$ cat src/rtl/spi_cfg_arbiter_pkg.sv
// Shared types and FMC-200A command-word layout for the SPI configuration arbiter.
package spi_cfg_pkg;

  typedef enum logic [1:0] {
    StIdle,
    StIssue,
    StWaitDone,
    StGap
  } state_t;

  localparam int unsigned CmdWidth = 16;

  // FMC-200A command word: [15] read/not-write, [14:8] register address, [7:0] data.
  localparam int unsigned CmdRnwBit  = 15;
  localparam int unsigned CmdAddrLsb = 8;
  localparam int unsigned CmdAddrW   = 7;
  localparam int unsigned CmdDataLsb = 0;
  localparam int unsigned CmdDataW   = 8;

endpackage

$ cat src/rtl/spi_cfg_arbiter_rr_pick.sv
// Combinational round-robin picker: first set request at or above ptr_i, wrapping around.
module rr_pick #(
  parameter int unsigned NUM_REQ = 3,
  localparam int unsigned IdxW = $clog2(NUM_REQ)
) (
  input  logic [NUM_REQ-1:0] req_i,
  input  logic [IdxW-1:0]    ptr_i,
  output logic [NUM_REQ-1:0] gnt_o,
  output logic [IdxW-1:0]    idx_o,
  output logic               any_o
);

  int unsigned pos;

  always_comb begin
    gnt_o = '0;
    idx_o = '0;
    any_o = 1'b0;
    pos   = 0;
    for (int unsigned i = 0; i < NUM_REQ; i++) begin
      pos = (int'(ptr_i) + i) % NUM_REQ;
      if (!any_o && req_i[pos]) begin
        any_o      = 1'b1;
        gnt_o[pos] = 1'b1;
        idx_o      = IdxW'(pos);
      end
    end
  end

endmodule

$ cat src/rtl/spi_cfg_arbiter.sv
// Round-robin arbiter sharing one SPI config master between requesters, with an enforced
// inter-transaction idle gap and a start-to-done timeout.
module spi_cfg_arbiter
  import spi_cfg_pkg::*;
#(
  parameter int unsigned NUM_REQ     = 3,
  parameter int unsigned CMD_W       = CmdWidth,
  parameter int unsigned GAP_CYC     = 48,
  parameter int unsigned TIMEOUT_CYC = 1024,
  localparam int unsigned IdxW       = $clog2(NUM_REQ)
) (
  input  logic                     i_clk,
  input  logic                     i_rst_n,
  input  logic [NUM_REQ-1:0]       i_req_valid,
  input  logic [NUM_REQ*CMD_W-1:0] i_req_cmd,
  output logic [NUM_REQ-1:0]       o_req_ready,
  output logic [NUM_REQ-1:0]       o_req_done,
  output logic [NUM_REQ-1:0]       o_req_err,
  output logic                     o_spi_start,
  output logic [CMD_W-1:0]         o_spi_cmd,
  input  logic                     i_spi_done,
  output logic                     o_busy,
  output logic [IdxW-1:0]          o_grant
);

  localparam int unsigned ToW  = $clog2(TIMEOUT_CYC + 1);
  localparam int unsigned GapW = $clog2(GAP_CYC + 1);

  state_t             state_q, state_d;
  logic [IdxW-1:0]    rr_ptr_q, rr_ptr_d;
  logic [IdxW-1:0]    grant_q, grant_d;
  logic [CMD_W-1:0]   cmd_q, cmd_d;
  logic               start_q, start_d;
  logic               busy_q, busy_d;
  logic [NUM_REQ-1:0] done_q, done_d;
  logic [NUM_REQ-1:0] err_q, err_d;
  logic [ToW-1:0]     to_cnt_q, to_cnt_d;
  logic [GapW-1:0]    gap_cnt_q, gap_cnt_d;

  logic [NUM_REQ-1:0] pick_gnt;
  logic [IdxW-1:0]    pick_idx;
  logic               pick_any;
  logic               accept;

  rr_pick #(
    .NUM_REQ(NUM_REQ)
  ) u_rr_pick (
    .req_i(i_req_valid),
    .ptr_i(rr_ptr_q),
    .gnt_o(pick_gnt),
    .idx_o(pick_idx),
    .any_o(pick_any)
  );

  // Ready is gated by reset so nothing can be accepted while the block is held in reset.
  assign o_req_ready = (i_rst_n && state_q == StIdle) ? pick_gnt : '0;
  assign accept      = i_rst_n && (state_q == StIdle) && pick_any;

  always_comb begin
    state_d   = state_q;
    rr_ptr_d  = rr_ptr_q;
    grant_d   = grant_q;
    cmd_d     = cmd_q;
    start_d   = 1'b0;
    done_d    = '0;
    err_d     = '0;
    to_cnt_d  = to_cnt_q;
    gap_cnt_d = gap_cnt_q;
    unique case (state_q)
      StIdle: begin
        if (accept) begin
          cmd_d    = i_req_cmd[int'(pick_idx)*CMD_W +: CMD_W];
          grant_d  = pick_idx;
          rr_ptr_d = (pick_idx == IdxW'(NUM_REQ - 1)) ? '0 : pick_idx + 1'b1;
          start_d  = 1'b1;
          state_d  = StIssue;
        end
      end
      StIssue: begin
        to_cnt_d = '0;
        state_d  = StWaitDone;
      end
      StWaitDone: begin
        // Done takes priority over a coincident timeout.
        if (i_spi_done) begin
          done_d[grant_q] = 1'b1;
          gap_cnt_d       = '0;
          state_d         = StGap;
        end else if (to_cnt_q == ToW'(TIMEOUT_CYC - 1)) begin
          err_d[grant_q] = 1'b1;
          gap_cnt_d      = '0;
          state_d        = StGap;
        end else if (to_cnt_q != ToW'(TIMEOUT_CYC)) begin
          to_cnt_d = to_cnt_q + 1'b1;
        end
      end
      StGap: begin
        if (gap_cnt_q == GapW'(GAP_CYC)) begin
          state_d = StIdle;
        end else begin
          gap_cnt_d = gap_cnt_q + 1'b1;
        end
      end
      default: state_d = StIdle;
    endcase
    busy_d = (state_d != StIdle);
  end

  always_ff @(posedge i_clk or negedge i_rst_n) begin
    if (!i_rst_n) begin
      state_q   <= StIdle;
      rr_ptr_q  <= '0;
      grant_q   <= '0;
      cmd_q     <= '0;
      start_q   <= 1'b0;
      busy_q    <= 1'b0;
      done_q    <= '0;
      err_q     <= '0;
      to_cnt_q  <= '0;
      gap_cnt_q <= '0;
    end else begin
      state_q   <= state_d;
      rr_ptr_q  <= rr_ptr_d;
      grant_q   <= grant_d;
      cmd_q     <= cmd_d;
      start_q   <= start_d;
      busy_q    <= busy_d;
      done_q    <= done_d;
      err_q     <= err_d;
      to_cnt_q  <= to_cnt_d;
      gap_cnt_q <= gap_cnt_d;
    end
  end

  assign o_spi_start = start_q;
  assign o_spi_cmd   = cmd_q;
  assign o_busy      = busy_q;
  assign o_grant     = grant_q;
  assign o_req_done  = done_q;
  assign o_req_err   = err_q;

endmodule
$ cat config.mk
export PLATFORM = ihp-sg13g2
export DESIGN_NAME = spi_cfg_arbiter
export DESIGN_NICKNAME = d
export VERILOG_FILES = /design/src/rtl/spi_cfg_arbiter_pkg.sv /design/src/rtl/spi_cfg_arbiter_rr_pick.sv /design/src/rtl/spi_cfg_arbiter.sv
export SDC_FILE = /design/constraint.sdc
export NUM_CORES = 1
export LEC_CHECK = 0
export BUFFER_PORTS_ARGS = -buffer_cell sg13g2_buf_2
export CAP_MARGIN = 20
export CORE_UTILIZATION = 56
export DETAILED_ROUTE_END_ITERATION = 10
export HOLD_SLACK_MARGIN = 0.15
export PLACE_DENSITY = 0.9
export SYNTH_ARGS = -nofsm -noshare
export SYNTH_HDL_FRONTEND = slang
export SYNTH_SLANG_ARGS = --single-unit
$ cat constraint.sdc
create_clock -name i_clk -period 2.07 [get_ports i_clk]
set_clock_uncertainty 0.2 [all_clocks]
set_input_delay 0.207 -clock i_clk [delete_from_list [all_inputs] [get_ports i_clk]]
set_output_delay 0.207 -clock i_clk [all_outputs]
set_load 0.01 [all_outputs]
==> implementation parameters, run 1 <==
Parameter                              Value

Finish
  Non-filler cells, final ... 423
  Number of filler instances in the final layout ... 282
  Proportion of layout cells with a drive suffix above 1 ... 0.267
  Number of antenna cells inserted ... 0
  Design Area, Final ... 6210 um2
  Most frequent cells in the layout ... buf_2 (85), dlygate4sd3_1 (49), dfrbpq_1 (46)
  Fraction of the core area covered by cells at the end of the flow ... 0.800
  Most common cell after layout, fill and taps aside ... buf_2
  Final Net Count ... 477
  Synth-to-Final Area Change ... 36.9%

Power and ir drop
  Worst voltage drop across the vdd grid ... 0.00458 V
  Part of the total power dissipated in the clock network ... 0.132
  Power per unit of standard cell area ... 428 nW/um2
  Overall power after layout ... 2.65 mW
  P_sw ... 0.624 mW
  Switching Share ... 0.235
  Proportion of power drawn by combinational gates ... 0.278
  Leakage power figure ... 155 nW
  Internal ... 2.03 mW
  Power share of the sequential group ... 0.590

Clock tree
  Root buffer cell ... buf_4
  Clock tree from TritonCTS ... built
  Clock edge transition at the registers on the reported setup and hold paths ... 40 ps
  H-tree levels ... 3
  Later-pin clock latency in the skew report ... 230 ps
  Maximum clock path buffer count ... 2
  CTS Buf Count ... 9
  Number of sinks driven by the clock tree ... 46

Floorplanning
  Die footprint ... 15,600 um2
  Height of the chip ... 125 um
  Total number of placement rows ... 23
  Inserted tap cell count ... 0
  Chip width ... 125 um
  Core box area ... 7760 um2
  Starting density of the core ... 0.584
  Boundary pin count ... 83

Timing
  Slack of the critical path ... 21.3 ps
  Count of endpoints failing setup in the final report ... 0
  Final hold violation count ... 0
  Minimum period implied by the final worst setup slack ... 2050 ps
  Number of max-fanout violations in the final report ... 0
  Share of the clock period used by the worst path after layout ... 0.990
  Worst Hold Margin ... 156 ps
  Transition time at the pin with the least slew margin ... 593 ps
  Final Max Slew Viols ... 0
  Max Fclk ... 488 MHz
  Rel. slew slack ... 0.763
  Total negative slack for setup checks ... 0 ps

Worst setup path
  Req. time, crit path ... 1980 ps
  CP startpoint kind ... primary input
  Kind of capture point of the worst setup path ... flop
  Kind of critical path ... in -> reg
  Critical path data arrival time ... 1960 ps
  Largest fanout on the critical path ... 8

Route
  Post-route DRC violation count ... 0
  Vias per inst ... 6.44
  Initial DRC Count ... 274
  Detailed-route wire length per cell ... 28.5 um
  1st-pass router iterations ... 4
  Via count ... 2,723
  Total Wirelength ... 12,100 um
  Antenna Violating Nets Remaining ... 0

Placement
  Half-perimeter wire length of the detailed placement result ... 7680 um
  Cell count after placement ... 363
  GPL Wtd Cong ... 0.600
  Count of input and output buffers ... 82
  Pre-CTS setup slack ... 401 ps
  Post-Place Cell Area ... 5260 um2

Global routing
  Largest net degree at the start of global routing ... 9
  Wire length of the first global-routing pass ... 18,100 um
  Total global-route track usage ... 0.106
  Remaining global-route overflow ... 0
  Antenna violations before repair ... 0
  Via count of the first global-routing pass ... 2,591

Synth
  Register bit total from synthesis ... 46
  Post-Syn Area ... 4540 um2
  Library cell with the largest summed area after synthesis ... dfrbpq_1
  Average size of a mapped cell ... 16.6 um2
  Post-synthesis mux area share ... 0.0736
  Cells after Synth ... 273
  Fraction of synthesized cell area in xor and xnor cells ... 0.00640
  Post-synth top area share ... 0.497
  Fraction of the mapped netlist area in compound gates ... 0.163
  Area contributors post-synth ... dfrbpq_1 (50%), o21ai_1 (7.0%), mux2_2 (6.2%), nand2_1 (4.5%), nor2_1 (3.8%)
  Total nets after synthesis ... 327
  Yosys warns ... 1
  Main combinational cell family by area after synthesis ... simple AND/OR/NAND/NOR gates
  Simple-gate portion of the synthesized area ... 0.200
  Distinct cell type count after synthesis ... 31
  Sequential cell area fraction in the yosys report ... 0.497

Run
  Reported max-cap violation count ... 0

Hold path
  Hold/Removal Path Class ... reg -> reg

Run status
  Run status ... finished, final reports clean
==> sequential cells by signal (all words and copies together) (netlist names), 2 cells and up <==
| name | cells |
|---|---|
| o_grant | 2 |
| state_q | 2 |
| o_spi_cmd | 16 |
| to_cnt_q | 11 |
| o_req_err | 3 |
| gap_cnt_q | 6 |
| o_req_done | 3 |
==> timing repair <==
| item | CTS | global route |
|---|---|---|
| setup buffers | 0 | 0 |
| endpoints found under the hold margin | 33 | 0 |
| hold buffers | 49 | 0 |
| endpoints found under the setup margin | 0 | 9 |
| resized for setup | 0 | 4 |
==> per-layer routing <==
layer / GRT usage / wire (um) / up-vias / share of wire
Metal5: 0 / 20 / - / 0.0017
Metal3: 0.133 / 4320 / 196 / 0.36
Metal4: 0.00336 / 1230 / 4 / 0.10
Metal1: - / - / 1295 / -
Metal2: 0.312 / 6500 / 1228 / 0.54
==> area by class of cell <==
cell class,instances,area (um2),share of cell area
multi-input cells,197,2020,0.325
inverters,16,88.9,0.0143
clock buffers,9,131,0.0210
clock inverters,2,10.9,0.00175
flip-flops and latches,46,2250,0.363
repair buffers,153,1710,0.275
==> cells in the mapped netlist <==
cell type   n
a221oi_1    4
or2_1       3
o21ai_1    35
a21o_1      9
mux2_2     14
nor4_1      5
nor4_2      1
nand2b_1   12
and2_1      5
a21oi_1    11
xnor2_1     2
nand3_1    12
buf_8       2
a22oi_1    11
buf_16      1
nand4_1     1
nor3_1      8
buf_4       1
mux2_1      3
buf_1       8
buf_2       2
dfrbpq_1   46
inv_1      15
a21oi_2     2
and4_1      2
nand2_1    28
inv_2       1
nor2_1     24
nor2b_1     3
nand3b_1    1
or3_1       1
==> cells by family after synthesis <==
group                     count (synthesis)
AOI/OAI and AO/OA                        72
xor gates and xnor gates                  2
buffers and inverters                    30
DFF                                      46
muxes                                    17
and+or+nand+nor                         106
==> critical path: stages <==
cell	delay (ps)
dlygate4sd3_1	350
buf_2	120
nand2_1	100
or2_1	210
inv_2	110
buf_1	170
o21ai_1	140
o21ai_1	150
dlygate4sd3_1	400
==> power by group through the flow <==
stage | registers (mW) | clock network (mW) | logic (mW)
CTS | 1.56 | 0.352 | 0.701
global placement | 1.57 | 0 | 0.503
detailed placement | 1.58 | 0 | 0.527
floorplan | 1.57 | 0 | 0.340
global route | 1.58 | 0.390 | 0.798
finish | 1.57 | 0.350 | 0.739
==> path summary, 6_finish.rpt <==
check / startpoint / depth (start not counted) / end / slack (ps)
worst max-delay path: i_rst_n / 9 / o_spi_cmd[5] / 20
max in group asynchronous: i_rst_n / 5 / o_spi_cmd[11] / 500
min in group asynchronous: i_rst_n / 2 / o_spi_cmd[2] / 370
worst max register to register: state_q[1] / 8 / o_spi_cmd[5] / 90
worst min-delay path: gap_cnt_q[5] / 2 / gap_cnt_q[5] / 160
worst min register to register: gap_cnt_q[5] / 2 / gap_cnt_q[5] / 160
Power figures use the tool's default switching activity.
==> run 2, diff against run 1 <==
CORE_UTILIZATION = 52   (was 56)
PLACE_DENSITY = 0.84   (was 0.9)
RECOVER_POWER = 25   (was unset)
clock period = 1.95 ns   (was 2.07 ns; I/O delays follow)
==> run 2 against run 1 <==
  * Critical path depth stayed put
  * Flip-flop and latch count stayed put
  * Worst setup slack worse by 18 ps
  * Via count is 4.4% higher
  * Die area is 5.5% higher
  * Largest cell class unchanged
  * Worst hold slack worse by 2.0 ps
  * Cell count is 3.3% higher
  * Largest power group unchanged
==> implementation parameters, run 2 (synthesized netlist as in run 1, its figures left out) <==
Parameter                              Value

Run status
  Run status ... finished, final reports clean

Worst setup path
  Cell family with the largest share of critical-path delay ... buffers and inverters
  Critical register-to-register path startpoint ... rr_ptr_q[0]
  Slowest stage cell on the critical path ... dlygate4sd3_1
  Req. time, crit path ... 1860 ps
  Ordered cell list for the critical path ... dlygate4sd3_1 -> buf_4 -> nand2_2 -> or2_2 -> inv_2 -> buf_2 -> o21ai_1 -> o21ai_1 -> dlygate4sd3_1
  Kind of critical path ... in -> reg
  Largest fanout on the critical path ... 8
  CP startpoint kind ... primary input
  Highest cell delay on the worst timing path ... 420 ps
  Slack of the worst reg-to-reg path ... 20 ps
  Critical path data arrival time ... 1860 ps
  Buf/Inv on CP ... 5
  Register-to-Register Path Depth ... 7
  Critical register-to-register path endpoint ... o_spi_cmd[5]
  Kind of capture point of the worst setup path ... flop
  Source of the critical timing path ... i_rst_n

Route
  Antenna Violating Nets Remaining ... 0
  Total Wirelength ... 12,800 um
  Via count ... 2,842
  Initial DRC Count ... 244
  Post-route DRC violation count ... 0
  Detailed-route wire length per cell ... 29.2 um
  Vias per inst ... 6.50
  1st-pass router iterations ... 4

Global routing
  Remaining global-route overflow ... 0
  Antenna violations before repair ... 0
  Wire length of the first global-routing pass ... 18,900 um
  Via count of the first global-routing pass ... 2,706
  Total global-route track usage ... 0.104
  Largest net degree at the start of global routing ... 9

Finish
  Design Area, Final ... 6390 um2
  Most common cell after layout, fill and taps aside ... buf_2
  Synth-to-Final Area Change ... 40.8%
  Number of filler instances in the final layout ... 336
  Flip-flop count of the largest register after layout ... 16
  Most frequent cells in the layout ... buf_2 (60), dlygate4sd3_1 (59), dfrbpq_1 (45), buf_1 (45), o21ai_1 (35)
  Final Net Count ... 491
  Number of antenna cells inserted ... 0
  Fraction of the core area covered by cells at the end of the flow ... 0.756
  Proportion of layout cells with a drive suffix above 1 ... 0.217

Floorplanning
  Chip width ... 128 um
  Total number of placement rows ... 24
  Inserted tap cell count ... 0
  Height of the chip ... 128 um
  Starting density of the core ... 0.537
  Die footprint ... 16,500 um2
  Boundary pin count ... 83
  Core box area ... 8450 um2

Placement
  Count of input and output buffers ... 82
  Post-Place Cell Area ... 5240 um2
  Half-perimeter wire length of the detailed placement result ... 7330 um
  GPL Wtd Cong ... 0.591
  Pre-CTS setup slack ... 292 ps

Clock tree
  Maximum clock path buffer count ... 2
  Root buffer cell ... buf_4
  Number of sinks driven by the clock tree ... 46
  Clock tree from TritonCTS ... built
  Later-pin clock latency in the skew report ... 230 ps
  H-tree levels ... 3
  Clock edge transition at the registers on the reported setup and hold paths ... 50 ps
  CTS Buf Count ... 9

Timing
  Transition time at the pin with the least slew margin ... 573 ps
  Total negative slack for setup checks ... 0 ps
  Final hold violation count ... 0
  Share of the clock period used by the worst path after layout ... 0.998
  Rel. slew slack ... 0.771
  Count of endpoints failing setup in the final report ... 0
  Final Max Slew Viols ... 0
  Minimum period implied by the final worst setup slack ... 1950 ps
  Slack of the critical path ... 3.15 ps
  Max Fclk ... 514 MHz
  Number of max-fanout violations in the final report ... 0

Hold path
  Critical hold path startpoint ... o_spi_cmd[13]
  Worst Hold Path Cells ... 2
  Worst hold endpoint ... o_spi_cmd[13]
  Hold/Removal Path Class ... reg -> reg

Power and ir drop
  Leakage power figure ... 187 nW
  Power per unit of standard cell area ... 442 nW/um2
  Worst voltage drop across the vdd grid ... 0.00975 V

Run
  Reported max-cap violation count ... 0
run 2: cell count changes in the layout (fill, tap and decap cells not counted), sizes merged:
cell	delta
buf	+4
dlygate4sd3	+10
run 2: cell type report:
type	instances	area (um2)	area share
inverter	16	88.9	0.0139
timing repair buffer	167	1880	0.294
clock buffer	9	131	0.0204
clock inverter	2	10.9	0.00170
sequential	46	2260	0.353
multi-input combinational	197	2020	0.317
run 2: worst max-delay path by stage:
stage | cells past startpoint | slack (ps) | end
finish | 9 | 3 | o_spi_cmd[5]
global route | 7 | -30 | o_spi_cmd[5]
CTS | 8 | 20 | rr_ptr_q[0]
detailed placement | 8 | 290 | o_spi_cmd[7]
global placement | 8 | 330 | o_spi_cmd[7]
floorplan | 8 | 610 | o_spi_cmd[15]
run 2: metal layers:
layer   wire [um]  track usage  up-vias  share of wire
Metal1          -            -     1316              -
Metal2       6640        0.284     1358           0.52
Metal5         16            0        -         0.0013
Metal3       5010        0.142      164           0.39
Metal4       1120      0.00981        4          0.087
run 2: timing repair:
item	in CTS	in global routing
endpoints found under the setup margin	0	9
setup buffers	0	6
gates resized for setup	0	13
hold buffers	59	0
hold endpoints to repair	37	0
run 2: through the flow:
stage	power, mW	instances	hold WS (ps)
floorplan	2.03	273	71.4
global placement	2.20	361	71.9
detailed placement	2.23	361	74.9
CTS	2.77	431	152
global route	2.94	437	179
finish	2.82	437	154
run 2: worst reg2reg max path: stages (launching register included):
cell	delay, ps
dfrbpq_1	210
nor2b_1	100
o21ai_1	190
a21o_1	250
buf_1	180
o21ai_1	130
o21ai_1	150
dlygate4sd3_1	420
run 2: power by group:
part,switching [mW],internal (mW),total [mW]
logic,0.359,0.414,0.772
clock network,0.218,0.173,0.392
registers,0.110,1.55,1.66
